### src/rtl/sipo_deserializer.sv
// Serial-in, parallel-out receiver: assembles MSB-first words into a double-buffered
// valid/ready output register. Define SIPO_PARITY_EN to append an even-parity bit per frame.
module sipo_deserializer #(
  parameter int WIDTH = 4
) (
  input  logic             clk,
  input  logic             rst_n,
  input  logic             serial_in,
  input  logic             serial_valid,
  input  logic             sync_clr,
  input  logic             out_ready,
  input  logic             ovr_clr,
  output logic [WIDTH-1:0] parallel_out,
  output logic             out_valid,
  output logic             busy,
  output logic             overrun,
`ifdef SIPO_PARITY_EN
  output logic             parity_err,
`endif
  output logic             dbg_buf_full
);

  // Handshake: a word transfers on any edge where out_valid=1 and out_ready=1;
  // out_valid stays high with parallel_out stable until that transfer happens.

`ifdef SIPO_PARITY_EN
  localparam int FRAME = WIDTH + 1;
`else
  localparam int FRAME = WIDTH;
`endif
  localparam int CNT_W = $clog2(FRAME);
  localparam logic [CNT_W-1:0] CNT_LAST = CNT_W'(FRAME - 1);

  typedef enum logic {
    BUF_EMPTY = 1'b0,
    BUF_FULL  = 1'b1
  } buf_state_e;

  logic [WIDTH-1:0] sh_q, sh_d;
  logic [CNT_W-1:0] cnt_q, cnt_d;
  logic [WIDTH-1:0] po_q, po_d;
  buf_state_e       state_q, state_d;
  logic             overrun_q, overrun_d;
  logic             pe_q, pe_d;

  logic             shift_en;
  logic             complete;
  logic             load;
  logic             ovr_set;
  logic [WIDTH-1:0] word_c;

  always_comb begin
    shift_en = serial_valid & ~sync_clr;
    complete = shift_en & (cnt_q == CNT_LAST);
    sh_d     = sh_q;
    cnt_d    = cnt_q;

    if (sync_clr) begin
      sh_d  = '0;
      cnt_d = '0;
    end else if (serial_valid) begin
      cnt_d = complete ? '0 : cnt_q + 1'b1;
`ifdef SIPO_PARITY_EN
      // The parity bit is checked, never shifted into the data word.
      if (!complete) sh_d = {sh_q[WIDTH-2:0], serial_in};
`else
      sh_d = {sh_q[WIDTH-2:0], serial_in};
`endif
    end
  end

`ifdef SIPO_PARITY_EN
  assign word_c = sh_q;
`else
  assign word_c = {sh_q[WIDTH-2:0], serial_in};
`endif

  always_comb begin
    state_d = state_q;
    po_d    = po_q;
    load    = 1'b0;
    ovr_set = 1'b0;
    case (state_q)
      BUF_EMPTY: begin
        if (complete) begin
          load    = 1'b1;
          state_d = BUF_FULL;
        end
      end
      BUF_FULL: begin
        if (complete) begin
          // Draining on the same edge frees the slot for the new word.
          if (out_ready) load = 1'b1;
          else           ovr_set = 1'b1;
        end else if (out_ready) begin
          state_d = BUF_EMPTY;
        end
      end
      default: state_d = BUF_EMPTY;
    endcase
    if (load) po_d = word_c;

    overrun_d = ovr_set | (overrun_q & ~ovr_clr);
    pe_d      = load ? ((^sh_q) ^ serial_in) : pe_q;
  end

  always_ff @(posedge clk or negedge rst_n) begin
    if (!rst_n) begin
      sh_q      <= '0;
      cnt_q     <= '0;
      po_q      <= '0;
      state_q   <= BUF_EMPTY;
      overrun_q <= 1'b0;
      pe_q      <= 1'b0;
    end else begin
      sh_q      <= sh_d;
      cnt_q     <= cnt_d;
      po_q      <= po_d;
      state_q   <= state_d;
      overrun_q <= overrun_d;
      pe_q      <= pe_d;
    end
  end

  assign parallel_out = po_q;
  assign out_valid    = (state_q == BUF_FULL);
  assign busy         = (cnt_q != '0);
  assign overrun      = overrun_q;
  assign dbg_buf_full = (state_q == BUF_FULL);
`ifdef SIPO_PARITY_EN
  assign parity_err   = pe_q;
`else
  // Parity tracking only matters when the frame carries a parity bit.
  logic unused_pe;
  assign unused_pe = pe_q;
`endif

endmodule
### config.mk
export PLATFORM = asap7
export DESIGN_NAME = sipo_deserializer
export DESIGN_NICKNAME = d
export VERILOG_FILES = /design/src/rtl/sipo_deserializer.sv
export SDC_FILE = /design/constraint.sdc
export NUM_CORES = 1
export LEC_CHECK = 0
export ABC_AREA = 1
export BUFFER_PORTS_ARGS = -buffer_cell BUFx2_ASAP7_75t_R
export CAP_MARGIN = 20
export CORE_ASPECT_RATIO = 1.25
export CORE_UTILIZATION = 30
export CORNER = WC
export DETAILED_ROUTE_END_ITERATION = 10
export SLEW_MARGIN = 30
export SYNTH_ARGS = -nofsm -noshare
export SYNTH_HDL_FRONTEND = slang
export SYNTH_SLANG_ARGS = --single-unit
### constraint.sdc
# times in ps, capacitances in fF
create_clock -name clk -period 350 [get_ports clk]
set_clock_uncertainty 10 [all_clocks]
set_input_delay 52.5 -clock clk [delete_from_list [all_inputs] [get_ports clk]]
set_output_delay 52.5 -clock clk [all_outputs]
set_load 3 [all_outputs]
; ---- Word level (Yosys, flattened, before mapping)
; Index checks and enable logic that the tools add are counted.
[op_classes]
muxes = 14
add_sub_neg = 1
n_bitwise = 7
n_eq_ne = 1
n_reduce_logical = 2
[op_table]
columns = cell, count
row1 = 1-bit two-way mux, 7
row2 = 2-bit two-way mux, 3
row3 = 3-bit two-way mux, 2
row4 = 1-bit one-hot mux with 2 select lines, 2
row5 = 2-bit nonzero test, 2
row6 = 1-bit AND, 3
row7 = 1-bit inverter, 3
row8 = "2-bit by 1-bit adder with 2-bit output, second input constant", 1
row9 = "2-bit equality test, second input constant", 1
row10 = 1-bit bitwise OR, 1
[totals]
out_inout_bits = 8
word_cells = 30
in_bits = 7
register_bits = 11

; ---- Depth between registers and ports, before layout
; Gate-level depths: netlist (run 1).
[depth]
ltp_word = 6
depth_mapped = 5
mapped_depth_nobuf = 5

; ---- Worst setup path before layout (run 1)
; Ideal clock, no wire load.
[synth_timing]
path_kind = reg2reg
from = register cnt_q[0]
to = register po_q[0] (netlist: parallel_out[0])
slack_ps = 79.2
period_less_slack_ps = 270.8
stages_incl_launch_ff = 6
setup_ps = 36.2
t_required_ps = 303.8
t_arrival_ps = 224.5
cell_sequence = DFFASRHQNx1 INVx1 NAND2x1 NOR2x2 NAND3x1 NAND2x2
[synth_via]
elab_chain_len = 4
word_cells_on_any_way = 5
[synth_lines]
columns = element, line_no
row1 = from (decl), 40  ; logic [CNT_W-1:0] cnt_q, cnt_d;
row2 = from (signal assigned), 117  ; cnt_q <= cnt_d;
row3 = 2-bit equality test *, 54  ; complete = shift_en & (cnt_q == CNT_LAST);
row4 = 1-bit AND *, 54
row5 = 1-bit two-way mux (on tied branches), "91, 85"
row6 = 1-bit one-hot mux with 2 select lines *, 83  ; case (state_q)
row7 = to (signal assigned), 118  ; po_q <= po_d;
row8 = to (decl), 41  ; logic [WIDTH-1:0] po_q, po_d;
; Mark *: on every way between the ends. The rest lies on a longest branch, timed or not.
; A chain may end at the register's enable or synchronous reset.

; ---- Final worst setup path (run 1)
[layout_timing]
from = register cnt_q[0]
to = output port busy
[layout_via]
elab_chain_len = 1
[layout_lines]
columns = element, line_no
row1 = 2-bit nonzero test, 127  ; assign busy = (cnt_q != '0);
row2 = to (decl), 15  ; output logic busy,
; Every way passes these cells.

==> impl_metrics.csv, run 1 <==
group,metric,value,unit
clocking,clk_latency,59,ps
status,outcome,"finished clean",
sta,rsz0062_at_grt,"no",
sta,fmax,3020,MHz
power_and_ir_drop,p_leak,109,nW
finish,diodes,0,
detailed_routing,drt-m2-wl,47,um
detailed_routing,wl,129,um
worst_setup_path,crit_end,"busy",
die,core,28.5,um2
sta,relSlewSlack,76.4,%
worst_setup_path,timing.rr.start,"cnt_q[0]$_DFFE_PN0P_",
synth,ys_types,17,
run,drv_cap,0,
synth,synthTopCellsByArea,"DFFASRHQNx1 47%, NAND2x2 9.9%, NAND3x1 7.2%",
worst_setup_path,path_max_fanout,4,
clocking,clkTransAtPathRegs,33,ps
sta,fin_crit_sh,94.7,%
finish,seq_area,4.17,um2
power_and_ir_drop,pwr-share-seq,40.4,%
detailed_routing,ant_nets,0,
global_routing,grt_use_total,3.28,%
die,die_w,6.86,um
synth,synth.cell_area,8.85,um2
power_and_ir_drop,intPower,32.0,uW
detailed_routing,m3WireLength,67,um
detailed_routing,routedWlPerCell,0.977,um
detailed_routing,route.detailed.drc,0,
synth,yosys.area.top_type_share,47.1,%
sta,hold_viol,0,
worst_setup_path,cp-end-kind,"output port",
clocking,postCtsSetupRepairBufs,0,
finish,layout_commonest_cell,"BUFx2",
die,placementRows,22,
synth,yosysWarnings,1,
place,dp.cells,126,
global_routing,grt_pass1_wl,231,um
place,io_buffers,14,
die,initial_core_util,31.0,%
place,gp_congestion,0.458,
detailed_routing,drt-initial-drc-count,1,
worst_setup_path,regToRegSetupSlack,70,ps
power_and_ir_drop,switchingPower,16.8,uW
clocking,cts_root_buf,"BUFx2",
power_and_ir_drop,combPwrFrac,21.3,%
finish,nets,96,
global_routing,grt_pass1_vias,573,
global_routing,globalRouteOverflowTotal,0,
global_routing,grt_max_degree,12,
detailed_routing,m4_length,7,um
clocking,cts_num_sinks,11,
die,fp.dieH,8.07,um
synth,yosysTopAreaCell,"DFFASRHQNx1",
synth,ys_seq_area_share,47.1,%
finish,instances_no_fill,132,
detailed_routing,first_pass_iters,2,
finish,drive_gt1_share,40.9,%
clocking,cts.htree.levels,1,
sta,period_needed,331,ps
power_and_ir_drop,clkPwrFrac,38.3,%
worst_setup_path,worstPathRequired,288,ps
sta,slew_violations,0,
die,io_pins,15,
clocking,cts_buffers,3,
power_and_ir_drop,pwr_density_cell,4090,mW/mm2
sta,setup-violations-final,0,
detailed_routing,vias_per_cell,4.20,
place,place_hpwl,113,um
worst_setup_path,r2r-end,"parallel_out[1]$_DFFE_PN0P_",
power_and_ir_drop,p_sw_share,34.3,%
finish,areaGrowthSynthToFinish,35.1,%
detailed_routing,via_count,554,
worst_setup_path,start_kind,"flip-flop",
worst_setup_path,crit_type,"flip-flop to output port",
synth,syn_area_per_cell,0.150,um2
worst_setup_path,arrival,269,ps
worst_hold_path,hp-class,"primary input to asynchronous set/reset pin",
worst_setup_path,worstRegToRegCells,5,
sta,tns,0,ps
clocking,cts_tree,"built",
finish,fillers,172,
clocking,clockBufferDepth,2,
sta,worst_pin_slew,75.4,ps
worst_setup_path,crit_start,"cnt_q[0]$_DFFE_PN0P_",
finish,mostFrequentLayoutCells,"20 x BUFx2, 12 x INVx1, 11 x DFFASRHQNx1, 11 x TIEHIx1, 6 x NAND2x2",
synth,synth_cells,59,
power_and_ir_drop,irDropWorstVdd,1.64,mV
die,dieArea,55.3,um2
finish,multi_input_area,3.85,um2
synth,ys_ff_latch,11,
==> cells by family (layout without fill, tap and decap cells) <==
| logic type | Yosys count | in the layout | share of synthesized area (%) |
|---|---|---|---|
| compound gates | 10 | 10 | 13.5 |
| other cells | 1 | 11 | 0.494 |
| flops | 11 | 11 | 47.1 |
| simple gates | 21 | 21 | 30.0 |
| buf+inv | 16 | 35 | 8.90 |
==> cell usage after synthesis <==
| cell | n |
|---|---|
| INVx1 | 12 |
| DFFASRHQNx1 | 11 |
| NAND2x2 | 6 |
| NAND3x1 | 4 |
| OAI21x1 | 4 |
| AND2x2 | 3 |
| AO22x1 | 3 |
| NOR2x1 | 3 |
| NOR2x2 | 3 |
| INVx2 | 2 |
| NAND2x1 | 2 |
| AO21x1 | 1 |
| BUFx2 | 1 |
| INVx3 | 1 |
| OA21x2 | 1 |
| OAI22x1 | 1 |
| TIEHIx1 | 1 |
==> area by class of cell <==
cell class	instances	share of cell area [%]
flip-flops and latches	11	34.9
multi-input cells	31	32.2
well taps	44	10.7
repair buffers	16	9.76
inverters	15	5.98
tie cells	11	4.02
clock buffers	4	2.44
==> state kept, by name (all words and copies together), names as in the netlist <==
register	flops
cnt_q	2
dbg_buf_full	1
overrun	1
parallel_out	4
sh_q	3
==> worst min-delay path by stage <==
stage | start | endpoint | slack [ps] | depth (start not counted)
2_1_floorplan | rst_n | cnt_q[0]$_DFFE_PN0P_ | 14 | 0
3_3_place_gp | rst_n | sh_q[0]$_DFFE_PN0P_ | 53 | 1
3_5_place_dp | rst_n | sh_q[1]$_DFFE_PN0P_ | 54 | 1
4_1_cts | rst_n | sh_q[0]$_DFFE_PN0P_ | 4 | 2
5_1_grt | rst_n | sh_q[0]$_DFFE_PN0P_ | 3 | 2
6_report | rst_n | sh_q[1]$_DFFE_PN0P_ | 3 | 2
==> metal layers <==
metal	vias to the layer above	share of wire (%)	global-route usage, %
M1	224	-	-
M2	295	36	6.01
M3	25	52	6.89
M4	10	5.4	1.32
M5	0	4.7	1.78
M6	0	0	0
M7	-	0	0
==> per-stage QoR <==
stage	hold slack [ps]	power (mW)	setup slack (ps)	instance area, um2	utilization (%)
floorplan	14.3	0.0269	79.2	9.29	-
global placement	53.5	0.0303	73.1	11.5	40.3
detailed placement	54.2	0.0305	69.8	11.5	40.3
CTS	3.65	0.0495	15.2	12.0	41.9
global route	3.47	0.0507	7.78	12.0	41.9
finish	3.26	0.0488	18.7	12.0	41.9
==> power groups by stage <==
stage / logic (mW) / registers, mW / clock network (mW)
3_5_place_dp: 0.0103 / 0.0202 / 0
2_1_floorplan: 0.00674 / 0.0201 / 0
4_1_cts: 0.0106 / 0.0198 / 0.0192
3_3_place_gp: 0.0101 / 0.0202 / 0
5_1_grt: 0.0111 / 0.0198 / 0.0198
6_report: 0.0104 / 0.0197 / 0.0187
==> critical path, cell delays in order (launching register included) <==
cell	delay (ps)
DFFASRHQNx1	112
AND2x2	45
INVx1	16
BUFx2	37
==> repair_timing <==
action / 4_1_cts / 5_1_grt
resized for setup: 0 / 0
endpoints found under the setup margin: 0 / 0
hold endpoints to repair: 12 / 0
hold buffers: 2 / 0
(Power assumes the default switching activity.)
==> run 2: changes to the inputs <==
- clock period: 350 -> 400 ps (I/O delays scaled with it)
==> run 2 against run 1 <==
Hold slack gained 8.2 ps. Total power shrank 13%. Cell count is the same. Via count grew 1.6%. Setup slack gained 41 ps. Sequential power shrank 12%. Critical endpoint unchanged.
==> impl_metrics.csv, run 2 (synthesis results as in run 1) <==
group,metric,value,unit
clocking,cts_buffers,3,
sta,setup-violations-final,0,
detailed_routing,m3WireLength,67,um
place,dp.cells,126,
worst_setup_path,timing.rr.start,"cnt_q[0]$_DFFE_PN0P_",
finish,layout_commonest_cell,"BUFx2",
global_routing,grt_use_total,3.35,%
worst_setup_path,crit_type,"flip-flop to output port",
detailed_routing,m4_length,7,um
clocking,cts_tree,"built",
clocking,clkTransAtPathRegs,31,ps
worst_hold_path,hp-class,"primary input to asynchronous set/reset pin",
worst_setup_path,worstPathRequired,330,ps
finish,drive_gt1_share,40.9,%
clocking,cts_root_buf,"BUFx2",
clocking,clk_latency,59,ps
worst_setup_path,slowest_stage,"DFFASRHQNx1",
run,drv_cap,0,
worst_setup_path,cp-end-kind,"output port",
worst_setup_path,path_max_fanout,4,
global_routing,grt_max_degree,12,
clocking,ctsResizeCount,0,
finish,design_area,12.0,um2
sta,rsz0062_at_grt,"no",
sta,hold_viol,0,
sta,slew_violations,0,
detailed_routing,routedWlPerCell,0.992,um
die,core,28.5,um2
finish,areaGrowthSynthToFinish,35.1,%
finish,diodes,0,
place,pre_cts_ws,117,ps
die,io_pins,15,
detailed_routing,via_count,563,
place,gp_congestion,0.458,
finish,nets,96,
global_routing,grt_pass1_vias,582,
finish,final_util,41.9,%
power_and_ir_drop,pwr_density_cell,3570,mW/mm2
finish,fillers,166,
detailed_routing,wl,131,um
worst_setup_path,max_stage_delay,112,ps
die,initial_core_util,31.0,%
sta,fmax,2940,MHz
sta,relSlewSlack,76.0,%
power_and_ir_drop,irDropWorstVdd,1.40,mV
status,outcome,"finished clean",
detailed_routing,first_pass_iters,2,
worst_setup_path,crit_chain,"AND2x2 -> INVx1 -> BUFx2",
sta,setup_slack,59.8,ps
detailed_routing,drt-initial-drc-count,11,
detailed_routing,vias_per_cell,4.27,
clocking,clockBufferDepth,2,
sta,fin_crit_sh,85.1,%
global_routing,grt_pass1_wl,235,um
sta,tns,0,ps
die,die_w,6.86,um
finish,instances_no_fill,132,
worst_setup_path,worstRegToRegCells,5,
place,placed_area,11.5,um2
die,placementRows,22,
die,dieArea,55.3,um2
worst_setup_path,regToRegSetupSlack,115,ps
worst_setup_path,arrival,270,ps
worst_setup_path,start_kind,"flip-flop",
sta,period_needed,340,ps
clocking,cts.htree.levels,1,
detailed_routing,ant_nets,0,
sta,timing.hold.ws,11.4,ps
finish,largest_reg_flops,4,
place,place_hpwl,114,um
power_and_ir_drop,power.total,42.6,uW
global_routing,globalRouteOverflowTotal,0,
worst_setup_path,r2r-end,"parallel_out[2]$_DFFE_PN0P_",
finish,mostFrequentLayoutCells,"20 x BUFx2, 12 x INVx1, 11 x DFFASRHQNx1, 11 x TIEHIx1, 6 x NAND2x2",
detailed_routing,route.detailed.drc,0,
detailed_routing,drt-m2-wl,48,um
die,fp.dieH,8.07,um
clocking,cts_num_sinks,11,
sta,worst_pin_slew,76.9,ps
power_and_ir_drop,p_leak,109,nW
place,io_buffers,14,
==> run 2: worst max-delay path by stage <==
stage | from | to | slack, ps | depth (start not counted)
after detailed placement | cnt_q[0]$_DFFE_PN0P_ | parallel_out[2]$_DFFE_PN0P_ | 117 | 5
final | cnt_q[0]$_DFFE_PN0P_ | busy | 60 | 3
after global placement | cnt_q[0]$_DFFE_PN0P_ | parallel_out[1]$_DFFE_PN0P_ | 123 | 5
after floorplan | cnt_q[0]$_DFFE_PN0P_ | parallel_out[0]$_DFFE_PN0P_ | 129 | 5
after global routing | cnt_q[0]$_DFFE_PN0P_ | busy | 51 | 3
after CTS | cnt_q[0]$_DFFE_PN0P_ | busy | 58 | 3
==> run 2: layer usage <==
layer | vias to the layer above | global-route usage [%] | share of wire, %
M1 | 224 | - | -
M2 | 304 | 6.37 | 37
M3 | 24 | 6.72 | 51
M4 | 11 | 1.32 | 5.3
M5 | 0 | 2.01 | 5.3
M6 | 0 | 0 | 0
M7 | - | 0 | 0
==> run 2: area by class of cell <==
cell class	count	area [um2]	area share [%]
clock buffers	4	0.292	2.44
inverters	15	0.714	5.98
multi-input cells	31	3.85	32.2
flip-flops and latches	11	4.17	34.9
well taps	44	1.28	10.7
tie cells	11	0.481	4.02
repair buffers	16	1.17	9.76
==> run 2: repair_timing <==
item,CTS,global route
hold endpoints to repair,12,0
setup buffers,0,0
hold buffers,2,0
==> run 2: power by group <==
part	switching, mW	leakage, nW	internal, mW
clock	0.00839	3.77	0.00787
sequential	0.000576	20.8	0.0167
combinational	0.00559	84.2	0.00344
==> run 2: critical path: cells and delay by family (launching register included) <==
kind,cells,cell delay (ps)
flip-flops,1,112
buffers and inverters,2,52
AND/OR/NAND/NOR,1,45
==> run 3: changes to the inputs <==
- CORE_AREA: default -> 1 1 5.1 5.3
- CORE_ASPECT_RATIO: 1.25 -> default
- CORE_UTILIZATION: 30 -> default
- DIE_AREA: default -> 0 0 6.1 6.3
- PLACE_DENSITY: default -> 0.8
==> run 3 against run 2 <==
Total power down 1.2%. Core utilization grew 29 points. First-iteration DRC count is 18% lower. Cell count shrank 11%. Critical path type unchanged. Critical endpoint unchanged.
==> impl_metrics.csv, run 3 (synthesis results as in run 1) <==
group,metric,value,unit
status,outcome,"finished clean",
place,io_buffers,14,
global_routing,grt_pass1_vias,515,
worst_setup_path,crit_type,"flip-flop to output port",
power_and_ir_drop,p_leak,109,nW
detailed_routing,m3WireLength,58,um
detailed_routing,via_count,532,
clocking,cts.htree.levels,1,
sta,slew_violations,0,
worst_setup_path,regToRegSetupSlack,116,ps
sta,period_needed,337,ps
detailed_routing,vias_per_cell,4.51,
detailed_routing,drt-initial-drc-count,9,
global_routing,grt_max_degree,12,
worst_setup_path,max_stage_delay,112,ps
die,core,16.4,um2
detailed_routing,m4_length,15,um
place,place_hpwl,108,um
sta,fin_crit_sh,84.2,%
finish,nets,96,
worst_setup_path,worstRegToRegCells,5,
finish,areaGrowthSynthToFinish,30.5,%
global_routing,globalRouteOverflowTotal,0,
sta,relSlewSlack,77.1,%
die,placementRows,15,
sta,rsz0062_at_grt,"no",
clocking,clkTransAtPathRegs,31,ps
finish,diodes,0,
power_and_ir_drop,power.total,42.1,uW
sta,fmax,2970,MHz
worst_setup_path,arrival,267,ps
die,initial_core_util,54.0,%
worst_setup_path,slowest_stage,"DFFASRHQNx1",
worst_hold_path,hp-class,"primary input to asynchronous set/reset pin",
global_routing,grt_use_total,4.35,%
worst_setup_path,crit_chain,"AND2x2 -> INVx1 -> BUFx2",
worst_setup_path,path_max_fanout,4,
finish,mostFrequentLayoutCells,"20 x BUFx2, 12 x INVx1, 11 x DFFASRHQNx1, 11 x TIEHIx1, 6 x NAND2x2",
place,gp_congestion,0.466,
global_routing,grt_pass1_wl,202,um
power_and_ir_drop,irDropWorstVdd,1.37,mV
detailed_routing,route.detailed.drc,0,
detailed_routing,routed.top_layer,"M5",
sta,worst_pin_slew,73.4,ps
clocking,cts_num_sinks,11,
clocking,clk_latency,57,ps
clocking,clockBufferDepth,2,
worst_setup_path,start_kind,"flip-flop",
worst_setup_path,worstPathRequired,330,ps
finish,layout_commonest_cell,"BUFx2",
finish,drive_gt1_share,40.9,%
clocking,cts_tree,"built",
clocking,postCtsSetupRepairBufs,0,
finish,largest_reg_flops,4,
die,fp.dieH,6.30,um
die,dieArea,38.4,um2
die,die_w,6.10,um
detailed_routing,drt-m2-wl,44,um
power_and_ir_drop,pwr_density_cell,3650,mW/mm2
sta,tns,0,ps
die,io_pins,15,
worst_setup_path,cp-end-kind,"output port",
detailed_routing,first_pass_iters,2,
sta,setup-violations-final,0,
detailed_routing,ant_nets,0,
detailed_routing,wl,122,um
clocking,cts_buffers,3,
sta,hold_viol,0,
run,drv_cap,0,
detailed_routing,routedWlPerCell,1.03,um
clocking,cts_root_buf,"BUFx2",
-- run 3: power by group --
part           switching [mW]  internal, mW
Sequential           0.000574        0.0167
Clock                 0.00791       0.00787
Combinational         0.00556       0.00344
Total                  0.0140        0.0280
-- run 3: worst paths after layout --
path,start,to
setup / recovery,cnt_q[0]$_DFFE_PN0P_,busy
hold / removal,rst_n,sh_q[2]$_DFFE_PN0P_
setup reg to reg,cnt_q[0]$_DFFE_PN0P_,parallel_out[1]$_DFFE_PN0P_
hold reg to reg,overrun$_DFF_PN0_,overrun$_DFF_PN0_
max in group asynchronous,rst_n,cnt_q[0]$_DFFE_PN0P_
min in group clk,ovr_clr,overrun$_DFF_PN0_
-- run 3: timing repair --
item,4_1_cts,5_1_grt
hold buffers,2,0
endpoints found under the setup margin,0,0
gates resized for setup,0,0
endpoints found under the hold margin,12,0
-- run 3: metrics by stage --
stage | worst slack, ps | hold WS (ps) | instances | cell area (um2) | utilization [%]
after global routing | 55.0 | 10.9 | 118 | 11.5 | 70.4
final | 63.2 | 11.1 | 118 | 11.5 | 70.4
after floorplan | 129 | 21.8 | 69 | 9.29 | -
after CTS | 62.6 | 12.5 | 118 | 11.5 | 70.4
after global placement | 123 | 59.4 | 112 | 11.1 | 67.7
after detailed placement | 119 | 59.1 | 112 | 11.1 | 67.7
-- run 3: critical path, delay by kind of cell, from the launching register on --
family,cells,cell delay (ps)
buffers and inverters,2,52
DFF,1,112
and+or+nand+nor,1,46
-- run 3: layout make-up --
cell class,count,area [um2]
Timing Repair Buffer,16,1.17
Inverter,15,0.714
Clock buffer,4,0.292
Multi-Input combinational cell,31,3.85
Tie cell,11,0.481
Fill cell,95,4.86
Tap cell,30,0.875
Sequential cell,11,4.17
-- run 3: metal layers --
metal	GRT usage (%)	up-vias
M1	-	224
M2	8.69	273
M3	7.57	28
M4	2.98	7
M5	2.50	0
M6	0	0
M7	0	-
